==> src/rtl/fp_div_iter.sv <==
// fp_div_iter: multi-cycle radix-2 restoring floating-point divider with valid/ready handshake
// Ports:
//   clk, rst_n            clock, synchronous active-low reset
//   in_valid / in_ready   operand handshake; a, b, rnd captured on accept
//   a, b                  dividend, divisor (W = 1+EXP_W+SIG_W bits)
//   rnd                   0 RNE, 1 RTZ, 2 toward +inf, 3 toward -inf
//   out_valid / out_ready result handshake; z and status held until taken
//   z                     quotient
//   status                {invalid, divzero, overflow, underflow, inexact}
// Define FP_DIV_STATUS_EN to drive status; otherwise status is tied to zero.
module fp_div_iter #(
    parameter int EXP_W = 8,
    parameter int SIG_W = 23,
    localparam int W = 1 + EXP_W + SIG_W
) (
    input  logic         clk,
    input  logic         rst_n,
    input  logic         in_valid,
    output logic         in_ready,
    input  logic [W-1:0] a,
    input  logic [W-1:0] b,
    input  logic [1:0]   rnd,
    output logic         out_valid,
    input  logic         out_ready,
    output logic [W-1:0] z,
    output logic [4:0]   status
);
    localparam int BIAS = 2 ** (EXP_W - 1) - 1;
    localparam int EW = EXP_W + 2;
    localparam int CW = $clog2(SIG_W + 3);
    localparam logic [CW-1:0] LAST = CW'(SIG_W + 2);
    localparam logic [EXP_W-1:0] EXP_ONES = '1;

    typedef enum logic [1:0] {IDLE, DIV, ROUND, DONE} state_t;
    state_t state, state_nx;

    logic                 sa, sb;
    logic [EXP_W-1:0]     ea, eb;
    logic [SIG_W-1:0]     fa, fb;
    logic                 a_zero, b_zero, a_inf, b_inf, a_nan, b_nan;
    logic                 sp_nan, special, sgn_in, accept;
    logic [W-1:0]         sp_z;

    logic [1:0]           rnd_q;
    logic                 sign_q;
    logic [SIG_W+1:0]     rem, rem_nx, mb_q;
    logic [SIG_W+2:0]     q;
    logic [EW-1:0]        e_q, e1, e2;
    logic [CW-1:0]        cnt;
    logic [W-1:0]         z_q, rd_z;
    logic                 ge, hi, guard, sticky, inc, away, ovf, udf;
    logic [SIG_W:0]       sig;
    logic [SIG_W+1:0]     sum;
    logic                 unused_hidden;

    assign {sa, ea, fa} = a;
    assign {sb, eb, fb} = b;

    // Denormals (exp 0) are treated as signed zero.
    always_comb begin
        a_zero  = ea == '0;
        b_zero  = eb == '0;
        a_inf   = &ea && fa == '0;
        b_inf   = &eb && fb == '0;
        a_nan   = &ea && fa != '0;
        b_nan   = &eb && fb != '0;
        sgn_in  = sa ^ sb;
        sp_nan  = a_nan || b_nan || (a_zero && b_zero) || (a_inf && b_inf);
        special = sp_nan || a_inf || b_inf || a_zero || b_zero;
        accept  = in_valid && in_ready;
        sp_z    = sp_nan ? {1'b0, EXP_ONES, 1'b1, {(SIG_W-1){1'b0}}} :
                  (a_inf || b_zero) ? {sgn_in, EXP_ONES, {SIG_W{1'b0}}} :
                  {sgn_in, {(W-1){1'b0}}};
    end

    always_ff @(posedge clk) begin
        if (!rst_n)
            state <= IDLE;
        else
            state <= state_nx;
    end

    always_comb begin
        state_nx = state;
        case (state)
            IDLE:  state_nx = accept ? (special ? DONE : DIV) : IDLE;
            DIV:   state_nx = (cnt == LAST) ? ROUND : DIV;
            ROUND: state_nx = DONE;
            DONE:  state_nx = out_ready ? IDLE : DONE;
        endcase
    end

    always_comb begin
        in_ready  = state == IDLE;
        out_valid = state == DONE;
    end

    // One restoring step per DIV cycle; the remainder is stored pre-shifted,
    // which loses nothing because it is always below the divisor.
    always_comb begin
        ge     = rem >= mb_q;
        rem_nx = ge ? rem - mb_q : rem;
    end

    always_comb begin
        hi     = q[SIG_W+2];
        sig    = hi ? q[SIG_W+2:2] : q[SIG_W+1:1];
        guard  = hi ? q[1] : q[0];
        sticky = (hi && q[0]) || rem != '0;
        e1     = hi ? e_q : e_q - EW'(1);
        inc    = rnd_q == 2'd0 ? guard && (sticky || sig[0]) :
                 rnd_q == 2'd1 ? 1'b0 :
                 rnd_q == 2'd2 ? !sign_q && (guard || sticky) :
                 sign_q && (guard || sticky);
        sum    = {1'b0, sig} + {{(SIG_W+1){1'b0}}, inc};
        // A carry out leaves the fraction bits at zero, i.e. 1.0 at e+1.
        e2     = e1 + {{(EW-1){1'b0}}, sum[SIG_W+1]};
        ovf    = !e2[EW-1] && e2[EW-2:0] >= (EW-1)'(2 ** EXP_W - 1);
        udf    = e2[EW-1] || e2 == '0;
        away   = rnd_q == 2'd0 ? 1'b1 :
                 rnd_q == 2'd1 ? 1'b0 :
                 rnd_q == 2'd2 ? !sign_q : sign_q;
        rd_z   = ovf ? (away ? {sign_q, EXP_ONES, {SIG_W{1'b0}}} :
                               {sign_q, {(EXP_W-1){1'b1}}, 1'b0, {SIG_W{1'b1}}}) :
                 udf ? {sign_q, {(W-1){1'b0}}} :
                 {sign_q, e2[EXP_W-1:0], sum[SIG_W-1:0]};
    end

    assign unused_hidden = sum[SIG_W];

    always_ff @(posedge clk) begin
        if (!rst_n) begin
            z_q    <= '0;
            rnd_q  <= '0;
            sign_q <= 1'b0;
            rem    <= '0;
            mb_q   <= '0;
            e_q    <= '0;
            q      <= '0;
            cnt    <= '0;
        end else begin
            if (accept) begin
                rnd_q  <= rnd;
                sign_q <= sgn_in;
                rem    <= {2'b01, fa};
                mb_q   <= {2'b01, fb};
                e_q    <= EW'(ea) - EW'(eb) + EW'(BIAS);
                q      <= '0;
                cnt    <= '0;
                if (special)
                    z_q <= sp_z;
            end
            if (state == DIV) begin
                q   <= {q[SIG_W+1:0], ge};
                rem <= rem_nx << 1;
                cnt <= cnt + CW'(1);
            end
            if (state == ROUND)
                z_q <= rd_z;
        end
    end

    assign z = z_q;

`ifdef FP_DIV_STATUS_EN
    logic [4:0] st_q, sp_st, rd_st;

    always_comb begin
        sp_st = {sp_nan, !sp_nan && !a_inf && b_zero, 3'b000};
        rd_st = ovf ? 5'b00101 : udf ? 5'b00011 : {4'b0000, guard || sticky};
    end

    always_ff @(posedge clk) begin
        if (!rst_n)
            st_q <= '0;
        else if (accept && special)
            st_q <= sp_st;
        else if (state == ROUND)
            st_q <= rd_st;
    end

    assign status = st_q;
`else
    assign status = '0;
`endif
endmodule

==> config.mk <==
export PLATFORM = ihp-sg13g2
export DESIGN_NAME = fp_div_iter
export DESIGN_NICKNAME = d
export VERILOG_FILES = /design/src/rtl/fp_div_iter.sv
export SDC_FILE = /design/constraint.sdc
export NUM_CORES = 1
export LEC_CHECK = 0
export BUFFER_PORTS_ARGS = -buffer_cell sg13g2_buf_2
export CAP_MARGIN = 25
export CORE_UTILIZATION = 39
export DETAILED_ROUTE_END_ITERATION = 16
export MAX_ROUTING_LAYER = Metal4
export PLACE_DENSITY_LB_ADDON = 0.1
export SYNTH_ARGS = -nofsm -noshare
export SYNTH_HDL_FRONTEND = slang
export SYNTH_SLANG_ARGS = --single-unit
==> constraint.sdc <==
create_clock -name clk -period 2.53 [get_ports clk]
set_input_delay 0.506 -clock clk [delete_from_list [all_inputs] [get_ports clk]]
set_output_delay 0.506 -clock clk [all_outputs]
set_load 0.02 [all_outputs]
# After elaboration in Yosys (flattened, before gate mapping)
# Cells that the tools add are included.
# op_classes
n_addsub	7
multipliers	0
div	0
magnitude_cmp	2
eq_ne	6
shifts	0
n_mux	29
n_bitwise	2
reduce_logical	43
# ops
op	n
$mux 32	4
$mux 31	3
$mux 24	3
$mux 26	2
$mux 25	2
$logic_not 23->1	2
$reduce_bool 23->1	2
$add 24x1->25	1
$ge 25x24->1	1
$reduce_bool 25->1	1
$sub 24x24->24	1
$logic_not 8->1	2
$reduce_and 8->1	2
$logic_and 1x1->1	12
$logic_or 1x1->1	12
$add 10x1->10	1
$add 9x8->10 const B	1
$logic_not 10->1	1
$mux 10	1
$mux 5	2
$sub 10x1->10 const B	1
$ge 9x8->1 const B	1
$sub 8x8->9	1
$mux 2	4
other kinds (13)	26
# totals
regBits	127
latch_bits	0
mem_bits_rw	0
romBits	0
inputBits	70
output_inout_bits	39
word_cells	99
memories	0

# Logic depth before layout (Yosys ltp)
# Gate-level depths: netlist (run 1).
# depth
depth_word	14
depth_mapped	18
depth_no_buf	12

# Worst setup path before layout (run 1)
# Ideal clock, no wire load.
# synth_timing
path_kind	reg2reg
start	register mb_q[1]
end	register rem[23]
setup_time_ns	0.124
arrival_time_ns	2.050
required_ns	2.406
path_slack_ns	0.356
stages_incl_launch_ff	15
path_buffers	2
period_less_slack_ns	2.174
path_cell_list	dfrbpq_1 > nand2b_2 > a221oi_1 > or4_1 > nand4_1 > a21oi_2 > nor3_2 > nor4_2 > a221oi_1 > o21ai_1 > buf_8 > nand3_1 > buf_4 > and4_1 > or4_1
# synth_between
elab_chain_cells	3
elab_cells_between_ends	4
classes_between	add/sub (1); order compare (1); mux (2)
# synth_rtl
item	line	text
start, declared	46	logic [SIG_W+1:0] rem, rem_nx, mb_q;
start signal, assigned	146	mb_q <= {2'b01, fb};
$sub 24x24->24 or $ge 25x24->1 (tied branches)	102, 101	
$mux 24 (*)	102	rem_nx = ge ? rem - mb_q : rem;
$mux 25 (*)	153	if (state == DIV) begin
end signal, assigned	145	rem <= {2'b01, fa};
end signal, assigned	155	rem <= rem_nx << 1;
end, declared	46	
# Mark *: on every way between the ends. The rest lies on a longest branch, timed or not.
# A chain may end at the register's enable or synchronous reset.

# Final worst setup path (run 1)
# layout_timing
start	register rem[5]
end	register rem[8]
# layout_between
elab_chain_cells	3
elab_cells_between_ends	4
classes_between	add/sub (1); order compare (1); mux (2)
# layout_rtl
item	line
$sub 24x24->24 or $ge 25x24->1 (tied branches)	102, 101
$mux 24 (*)	102
$mux 25 (*)	153
# Marked as above.

==> results of run 1 <==
critical path: stages (launching register included):
cell and delay (ns):
dfrbpq_2 0.22, nor2b_2 0.14, o21ai_1 0.16, o21ai_1 0.16
nand4_1 0.21, a21oi_2 0.17, nor3_2 0.06, nor4_2 0.16
a221oi_1 0.20, o21ai_1 0.18, buf_4 0.17, buf_1 0.08
nand4_1 0.13, and4_1 0.12, or3_1 0.14
state kept, by name (all words and copies together) (netlist names):
signal and cells:
q 26, rem 25, state 2, cnt 5, sign_q 1, z 32
e_q 10, rnd_q 2, mb_q 24
per-stage QoR:
stage | TNS [ns] | util | cell area [um2] | power [mW]
2_1_floorplan | 0 | - | 19090 | 4.175
3_3_place_gp | -0.1610 | 0.4318 | 19660 | 4.454
3_5_place_dp | -0.1835 | 0.4320 | 19660 | 4.458
4_1_cts | 0 | 0.4658 | 21200 | 7.141
5_1_grt | -0.2518 | 0.4728 | 21520 | 7.528
6_report | 0 | 0.4728 | 21520 | 7.214
cells in the mapped netlist (3+ instances only):
master	instances	area [um2]
o21ai_1	97	880.0
a21oi_1	148	1343
a22oi_1	35	379.7
and3_1	9	114.3
nor2b_1	49	444.5
nand4_1	48	522.5
nand3b_1	10	127.0
mux2_1	19	344.7
nor4_1	32	348.4
nor2_1	95	689.5
nand2_1	155	1125
inv_1	38	206.8
or2_1	12	108.9
or3_1	9	114.3
buf_2	14	127.0
dfrbpq_1	127	6222
nand2b_2	3	43.55
or4_1	6	87.09
nor3_1	41	372.0
buf_8	19	448.2
a21o_1	11	139.7
buf_4	4	58.06
nor4_2	4	87.09
buf_1	112	812.9
a21oi_2	3	43.55
nor2b_2	6	76.20
nand3_1	66	598.8
xor2_1	25	362.9
xnor2_1	43	624.2
nand2b_1	70	635.0
and4_1	7	101.6
a221oi_1	19	275.8
and2_1	20	181.4
area by class of cell:
cell class | instances | area [um2]
Clock buffer | 49 | 1504
Clock inverter | 1 | 5.443
Fill cell | 2856 | 24000
Inverter | 38 | 208.7
Multi-Input combinational cell | 1047 | 10340
Sequential cell | 127 | 6232
Tie cell | 132 | 958.0
Timing Repair Buffer | 264 | 2272
final timing paths:
kind	start	end	slack, ns	cells past startpoint
worst min register to register	z[24]	z[24]	0.28	2
worst max register to register	rem[5]	rem[8]	0.10	14
worst min-delay path	z[24]	z[24]	0.28	2
worst max-delay path	rem[5]	rem[8]	0.10	14
routing by layer:
metal   share of wire  wire length, um  global-route usage  up-vias
Metal5              0                0                   -        -
Metal4          0.036             1527            0.001589        0
Metal3           0.43            18010              0.1378      238
Metal2           0.53            22430              0.2172     4551
Metal1              -                -                   -     5273
report_power, final:
part / total (mW) / internal [mW] / switching [mW]
Clock: 2.66 / 1.87 / 0.783
Combinational: 1.58 / 0.699 / 0.881
Sequential: 2.98 / 2.88 / 0.0957
timing repair:
action,4_1_cts,5_1_grt
pin swaps,3,26
setup endpoints to repair,15,52
setup buffers,2,19
resized for setup,3,33
cells by family (layout without fill, tap and decap cells):
family / Yosys count / in the layout / synth area share
XOR/XNOR: 68 / 68 / 0.05440
multiplexers: 20 / 20 / 0.02010
flip-flops: 127 / 127 / 0.3429
buffers and inverters: 187 / 352 / 0.09111
other: 2 / 132 / 0.0008001
AO/OA/AOI/OAI: 313 / 313 / 0.1687
AND/OR/NAND/NOR: 646 / 646 / 0.3219
==> run metrics, run 1 <==
RSZ-0062 raised after global routing=yes; post-synthesis sequential area ratio=0.3429; Root Driver=buf_8; initial antenna violation count=0; crit path capture type=register; DIE HEIGHT=between 200 and 300 um; CTS tree=built; pwr dens=between 300 and 400 nW/um2; commonest non-fill, non-tap cell in the layout=nand2_1; Starting DRT DRC Count=between 600 and 700; gr usage total=0.1204; crit-path max FO=7; class of the worst hold path=register to register; port bufs=about 100; IO Count=between 100 and 150; Vias per Instance=roughly 6.1; Routed Antenna Nets=0; worst-skew pair later-pin latency=about 0.37 ns; FF+latch count, synth=around 130; pin count of the biggest net entering global routing=17; Hold Slack=0.2826 ns; final hold violations=0; Top FF cell, synth=dfrbpq_1; final non-filler cell total=around 1,700; Cells after Synth=approximately 1,400; startpoint types=register; first-pass GRT wire length=~65 mm; Pre-antenna DRT Iters=4; nets=roughly 1,700; period utilization=0.9592; clock sink total=approximately 130; post-layout worst setup margin=approximately 0.10 ns; YS warnings=1; Required @ worst endpoint=between 2 and 3 ns; grt ovf=0; max-fanout violation count=1; Clock Skews=~0.0066 ns; DPL Wire Length=33.35 mm; Wirelength per Cell=~25 um; post-route minimum period=about 2.4 ns; routability cong.=slightly below 0.6; failing checks=max-fanout violations; Crit Path Category=register to register; most frequent cells in the layout=nand2_1, a21oi_1, buf_1; # Taps=0; Rows=56; Worst-path clk slew=roughly 0.02 ns; Residual DRC=0; Synth cell types=40; layout cell share with drive strength beyond 1=0.1303; max cap viols=0; starting density of the core=0.3986; worst slack at placement=-0.05578 ns; Setup Viol. Count Final=0; die width=250.7 um; maximum vdd drop=between 0.01 and 0.015 V; clock buffer count from CTS=49; vias in the first global route=between 10,000 and 15,000; Pleak=between 1500 and 2000 nW; routed wire length=around 42 mm; Slew @ Worst Pin=around 0.54 ns; ant diodes=0; core footprint=between 40,000 and 50,000 um2; Syn Area/Cell=between 10 and 15 um2; mapped cell area=roughly 18,000 um2; CTS Hold Bufs=0; routed vias=slightly above 10,000; CTS Buffer Depth=3; Slew Viols, Final=0; crit path DAT=2.67 ns; Cell Count Post-Placement=~1,600; f_max=a little over 400 MHz; H-tree levels=5; die area=roughly 63,000 um2; Layout area overhead=18.61%; normalized max-slew margin=0.7862; outcome=complete, but fails checks
Power figures use the tool's default switching activity.
==> run 2: changes to the inputs <==
- CORE_UTILIZATION: 39 -> 45
==> run 2 against run 1 <==
- the run still ends with max-fanout violations unresolved
- die area is 12% lower
- wire length is 2.7% lower
- critical path depth is the same
- combinational power fell by 5%
- register-to-register slack improved by 0.05 ns
- final area decreased by 0.64%
==> run metrics, run 2 (synthesis results as in run 1) <==
max reg flops=32 (unchanged); Crit Path Category=register to register (unchanged); max-fanout violation count=1 (unchanged); Worst-path clk slew=0.02 ns (about the same); Bufs and invs on worst path=2 (unchanged); die width=235.8 um (was 250.7 um); worst-skew pair later-pin latency=0.37 ns (about the same); H-tree levels=5 (unchanged); core footprint=39,340 um2 (was 45,520 um2); DPL Wire Length=32.61 mm (was 33.35 mm); final hold violations=0 (unchanged); f_max=420.5 MHz (was 412.1 MHz); hold path depth=2 (unchanged); die area=55,600 um2 (was 62,850 um2); grt ovf=0 (unchanged); Clock Skews=0.007632 ns (was 0.006564 ns); total power draw=7.128 mW (was 7.214 mW); clock buffer count from CTS=49 (unchanged); Crit path largest cell delay=0.23 ns (was 0.22 ns); clock sink total=127 (unchanged); Rows=52 (was 56); pin count of the biggest net entering global routing=17 (unchanged); routability cong.=0.6443 (was 0.5883); IO Count=109 (unchanged); first-pass GRT wire length=63.81 mm (was 64.84 mm); routed vias=10,130 (was 10,060); dpl cell area=19,580 um2 (was 19,660 um2); maximum vdd drop=0.005565 V (was 0.01271 V); CTS Buffer Depth=3 (unchanged); post-layout worst setup margin=0.1520 ns (was 0.1032 ns); CP max-delay cell=nand4_1 (was dfrbpq_2); Slew Viols, Final=0 (unchanged); pwr dens=333.3 nW/um2 (was 335.2 nW/um2); crit path capture type=register (unchanged); most frequent cells in the layout=nand2_1, buf_1, a21oi_1 (was nand2_1, a21oi_1, buf_1); post-route minimum period=2.378 ns (was 2.427 ns); # fillers=2,334 (was 2,856); Wirelength per Cell=24.60 um (was 25.31 um); layout cell share with drive strength beyond 1=0.1211 (was 0.1303); normalized max-slew margin=0.7893 (was 0.7862); initial antenna violation count=0 (unchanged); RSZ-0062 raised after global routing=yes (unchanged); delay-heaviest family, CP=simple AND/OR/NAND/NOR gates (unchanged); DIE HEIGHT=235.8 um (was 250.7 um); worst slack at placement=0.07468 ns (was -0.05578 ns); fin area=21,380 um2 (was 21,520 um2); nets=1,731 (was 1,729); CTS tree=built (unchanged); crit-path cells=nand2b_2, a221oi_1, or4_1, nand4_1, a21oi_2, nor3_2, nor4_2, a221oi_1, o21ai_1, buf_2, buf_1, nand4_1, mux2_1, o21ai_1 (was nor2b_2, o21ai_1, o21ai_1, nand4_1, a21oi_2, nor3_2, nor4_2, a221oi_1, o21ai_1, buf_4, buf_1, nand4_1, and4_1, or3_1); Required @ worst endpoint=2.77 ns (was 2.78 ns); Setup Viol. Count Final=0 (unchanged); Starting DRT DRC Count=609 (unchanged); max cap viols=0 (unchanged); startpoint types=register (unchanged); period utilization=0.9399 (was 0.9592); port bufs=103 (unchanged); Slew @ Worst Pin=0.5284 ns (was 0.5361 ns); crit-path max FO=5 (was 7); outcome=complete, but fails checks (unchanged); vias in the first global route=10,010 (was 10,080); ant diodes=0 (unchanged); Layout area overhead=17.85% (was 18.61%); Pre-antenna DRT Iters=5 (was 4); commonest non-fill, non-tap cell in the layout=nand2_1 (unchanged); Residual DRC=0 (unchanged); gr usage total=0.1327 (was 0.1204); Vias per Instance=6.103 (was 6.069); Root Driver=buf_8 (unchanged); Routed Antenna Nets=0 (unchanged); Pleak=1216 nW (was 1584 nW); failing checks=max-fanout violations (unchanged); crit path DAT=2.62 ns (was 2.67 ns); class of the worst hold path=register to register (unchanged); starting density of the core=0.4612 (was 0.3986); CTS Hold Bufs=0 (unchanged); reg2reg path depth=14 (unchanged); # Taps=0 (unchanged); routed wire length=40.84 mm (was 41.97 mm); critical path depth=14 (unchanged)
[run 2: tightest hold or removal path, delay by kind of cell, from the launching register on]
kind / cells / cell delay [ns]
AOI/OAI and AO/OA: 1 / 0.04
DFF: 1 / 0.17
and+or+nand+nor: 1 / 0.04
[run 2: where the power goes]
part           switching [mW]  internal [mW]
Clock                   0.766           1.87
Combinational           0.858          0.647
Sequential              0.105           2.88
[run 2: path summary, 6_finish.rpt]
check,from,endpoint,slack [ns]
setup / recovery,mb_q[1],rem[1],0.15
hold / removal,z[23],z[23],0.28
setup reg to reg,mb_q[1],rem[1],0.15
hold reg to reg,z[23],z[23],0.28
[run 2: layout make-up]
| class | count | area (um2) | area share |
|---|---|---|---|
| Multi-Input combinational cell | 1047 | 10310 | 0.4824 |
| Clock buffer | 49 | 1504 | 0.07034 |
| Inverter | 38 | 206.8 | 0.009673 |
| Tie cell | 132 | 958.0 | 0.04480 |
| Sequential cell | 127 | 6223 | 0.2910 |
| Timing Repair Buffer | 266 | 2170 | 0.1015 |
| Clock inverter | 1 | 5.443 | 0.0002546 |
[run 2: metal layers]
| metal | up-vias | track usage | routed length, um |
|---|---|---|---|
| Metal1 | 5278 | - | - |
| Metal4 | 0 | 0.0003910 | 1431 |
| Metal3 | 254 | 0.1491 | 17410 |
| Metal2 | 4599 | 0.2443 | 21990 |
| Metal5 | - | - | 0 |
[run 2: repair_timing]
item                       in CTS  in global routing
gates resized for setup         0                 21
setup endpoints to repair       0                 39
setup buffers                   0                 26
[run 2: metrics by stage]
step | util | TNS (ns) | hold WS, ns | cells
global placement | 0.4977 | 0 | 0.2823 | 1584
finish | 0.5435 | 0 | 0.2806 | 1660
global route | 0.5435 | -0.4789 | 0.2840 | 1660
CTS | 0.5361 | 0 | 0.2871 | 1634
detailed placement | 0.4977 | 0 | 0.2798 | 1584
floorplan | - | 0 | 0.2758 | 1493
==> run 3: changes to the inputs <==
- CELL_PAD_IN_SITES_DETAIL_PLACEMENT: not set -> 2
- CELL_PAD_IN_SITES_GLOBAL_PLACEMENT: not set -> 2
- CORE_UTILIZATION: 45 -> 38
- SKIP_LAST_GASP: not set -> 1
==> run 3 against run 2 <==
- via count rose by 3.9%
- highest routed layer unchanged
- sequential share of layout area is 0.50 points lower
- fmax decreased by 6.6%
- die area grew 16%
- wire length increased by 24%
- count of clock-buffer cells in the layout unchanged
- register-to-register slack got worse by 0.17 ns
- final area rose by 2.0%
- first-iteration DRC count is 3.4% higher
- critical endpoint is now rem[6]
- the flow finishes with violations (max-fanout violations, negative setup slack)
==> run metrics, run 3 (synthesis results as in run 1) <==
DR WL Metal4=1.597 mm (was 1.431 mm); Required @ worst endpoint=2.78 ns (was 2.77 ns); clock share of power=0.365 (was 0.370); period utilization=1.006 (was 0.9399); Switch Pwr=1.930 mW (was 1.728 mW); class of the worst hold path=register to register (unchanged); vias in the first global route=10,980 (was 10,010); CP Launch Point=mb_q[1] (unchanged); Starting DRT DRC Count=630 (was 609); max cap viols=0 (unchanged); f_max=392.7 MHz (was 420.5 MHz); grt ovf=0 (unchanged); pwr dens=339.6 nW/um2 (was 333.3 nW/um2); IO Count=109 (unchanged); switching part of the total power=0.2606 (was 0.2425); worst-skew pair later-pin latency=0.38 ns (was 0.37 ns); layout cell share with drive strength beyond 1=0.1314 (was 0.1211); max-fanout violation count=1 (unchanged); post-route minimum period=2.546 ns (was 2.378 ns); Sequential Power Share=0.404 (was 0.419); crit-path max FO=4 (was 5); Residual DRC=0 (unchanged); routed vias=10,530 (was 10,130); final hold violations=0 (unchanged); routed wl Metal3=19.96 mm (was 17.41 mm); port bufs=103 (unchanged); max reg flops=32 (unchanged); clock sink total=127 (unchanged); H-tree levels=5 (unchanged); min-delay src=z[23] (unchanged); Vias per Instance=6.206 (was 6.103); initial antenna violation count=0 (unchanged); Comb power frac=0.232 (was 0.211); # Taps=0 (unchanged); first-pass GRT wire length=76.42 mm (was 63.81 mm); die width=253.5 um (was 235.8 um); RSZ-0062 raised after global routing=yes (unchanged); DIE HEIGHT=253.5 um (was 235.8 um); outcome=complete, but fails checks (unchanged); post-layout worst setup margin=-0.01626 ns (was 0.1520 ns); ant diodes=0 (unchanged); worst slack at placement=-0.04458 ns (was 0.07468 ns); crit path DAT=2.79 ns (was 2.62 ns); Setup Viol. Count Final=3 (was 0); Rows=57 (was 52); nets=1,768 (was 1,731); Routed Antenna Nets=0 (unchanged); failing checks=max-fanout violations, negative setup slack (was max-fanout violations); normalized max-slew margin=0.8422 (was 0.7893); core footprint=46,950 um2 (was 39,340 um2); routability cong.=0.6260 (was 0.6443); Slew Viols, Final=0 (unchanged); starting density of the core=0.3864 (was 0.4612); Layout area overhead=20.17% (was 17.85%); routed wire length=50.62 mm (was 40.84 mm); Pleak=1627 nW (was 1216 nW); Slew @ Worst Pin=0.3957 ns (was 0.5284 ns); most frequent cells in the layout=buf_1, nand2_1, a21oi_1 (was nand2_1, buf_1, a21oi_1); DRT Metal2 WL=29.06 mm (was 21.99 mm); gr usage total=0.1391 (was 0.1327); DPL Wire Length=39.16 mm (was 32.61 mm); crit path capture type=register (unchanged); RR Startpoint=mb_q[1] (unchanged); Internal=5.474 mW (was 5.398 mW); pin count of the biggest net entering global routing=17 (unchanged); Crit Path Category=register to register (unchanged); maximum vdd drop=0.008118 V (was 0.005565 V); final non-filler cell total=1,697 (was 1,660); die area=64,270 um2 (was 55,600 um2); dpl cell area=19,680 um2 (was 19,580 um2); commonest non-fill, non-tap cell in the layout=buf_1 (was nand2_1); fin area=21,800 um2 (was 21,380 um2); Worst-path clk slew=0.02 ns (about the same); Root Driver=buf_8 (unchanged); Cell Count Post-Placement=1,596 (was 1,584); CTS Buffer Depth=3 (unchanged); clock buffer count from CTS=49 (unchanged); Pre-antenna DRT Iters=4 (was 5); CTS tree=built (unchanged); Clock Skews=0.01871 ns (was 0.007632 ns); startpoint types=register (unchanged); Wirelength per Cell=29.83 um (was 24.60 um)
## run 3: cell count changes in the layout (fill, tap and decap cells not counted), sizes merged
cell,delta
buf,+37
## run 3: path summary, 6_finish.rpt
kind                            cells after the start  slack (ns)      to
worst min-delay path                                2        0.29   z[23]
worst max register to register                     17       -0.02  rem[6]
worst min register to register                      2        0.29   z[23]
worst max-delay path                               17       -0.02  rem[6]
## run 3: worst max-delay path, stage by stage (launching register included)
cell	delay (ns)
dfrbpq_2	0.20
nand2b_2	0.12
a221oi_1	0.13
buf_2	0.13
or4_1	0.10
nand4_1	0.13
buf_2	0.12
a21oi_2	0.11
nor3_2	0.07
nor4_2	0.17
a221oi_1	0.17
buf_1	0.11
o21ai_1	0.15
buf_2	0.14
nand3_1	0.15
buf_1	0.14
or4_1	0.22
nand3_1	0.05
## run 3: stage by stage
step | TNS [ns] | util | total power, mW | hold WS (ns)
finish | -0.02883 | 0.4644 | 7.405 | 0.2875
floorplan | 0 | - | 4.175 | 0.2758
global route | -2.827 | 0.4644 | 7.719 | 0.2845
global placement | 0 | 0.4192 | 4.463 | 0.2747
detailed placement | -0.2484 | 0.4192 | 4.506 | 0.2827
CTS | -0.001692 | 0.4523 | 7.230 | 0.2780
## run 3: metal layers
metal   GRT usage  share of wire  vias to the layer above
Metal3     0.1426           0.39                      208
Metal1          -              -                     5348
Metal2     0.2701           0.57                     4975
Metal5          -              0                        -
Metal4   0.003713          0.032                        0
## run 3: cell type report
cell class                      instances  area, um2
Clock buffer                           49       1504
Clock inverter                          1      5.443
Fill cell                            3226      25150
Inverter                               38      206.8
Multi-Input combinational cell       1047      10420
Sequential cell                       127       6236
Tie cell                              132      958.0
Timing Repair Buffer                  303       2473
## run 3: what timing repair did
action,4_1_cts,5_1_grt
setup buffers,4,48
hold buffers,0,0
setup endpoints to repair,16,53
hold endpoints to repair,0,0
resized for setup,1,37
pin swaps,4,22
## run 3: power by group through the flow
| stage | registers, mW | clock network (mW) | logic [mW] |
|---|---|---|---|
| after global placement | 3.00 | 0 | 1.46 |
| after CTS | 2.98 | 2.73 | 1.52 |
| after detailed placement | 3.00 | 0 | 1.50 |
| after floorplan | 2.93 | 0 | 1.24 |
| after global routing | 3.00 | 2.85 | 1.87 |
| final | 2.99 | 2.70 | 1.72 |
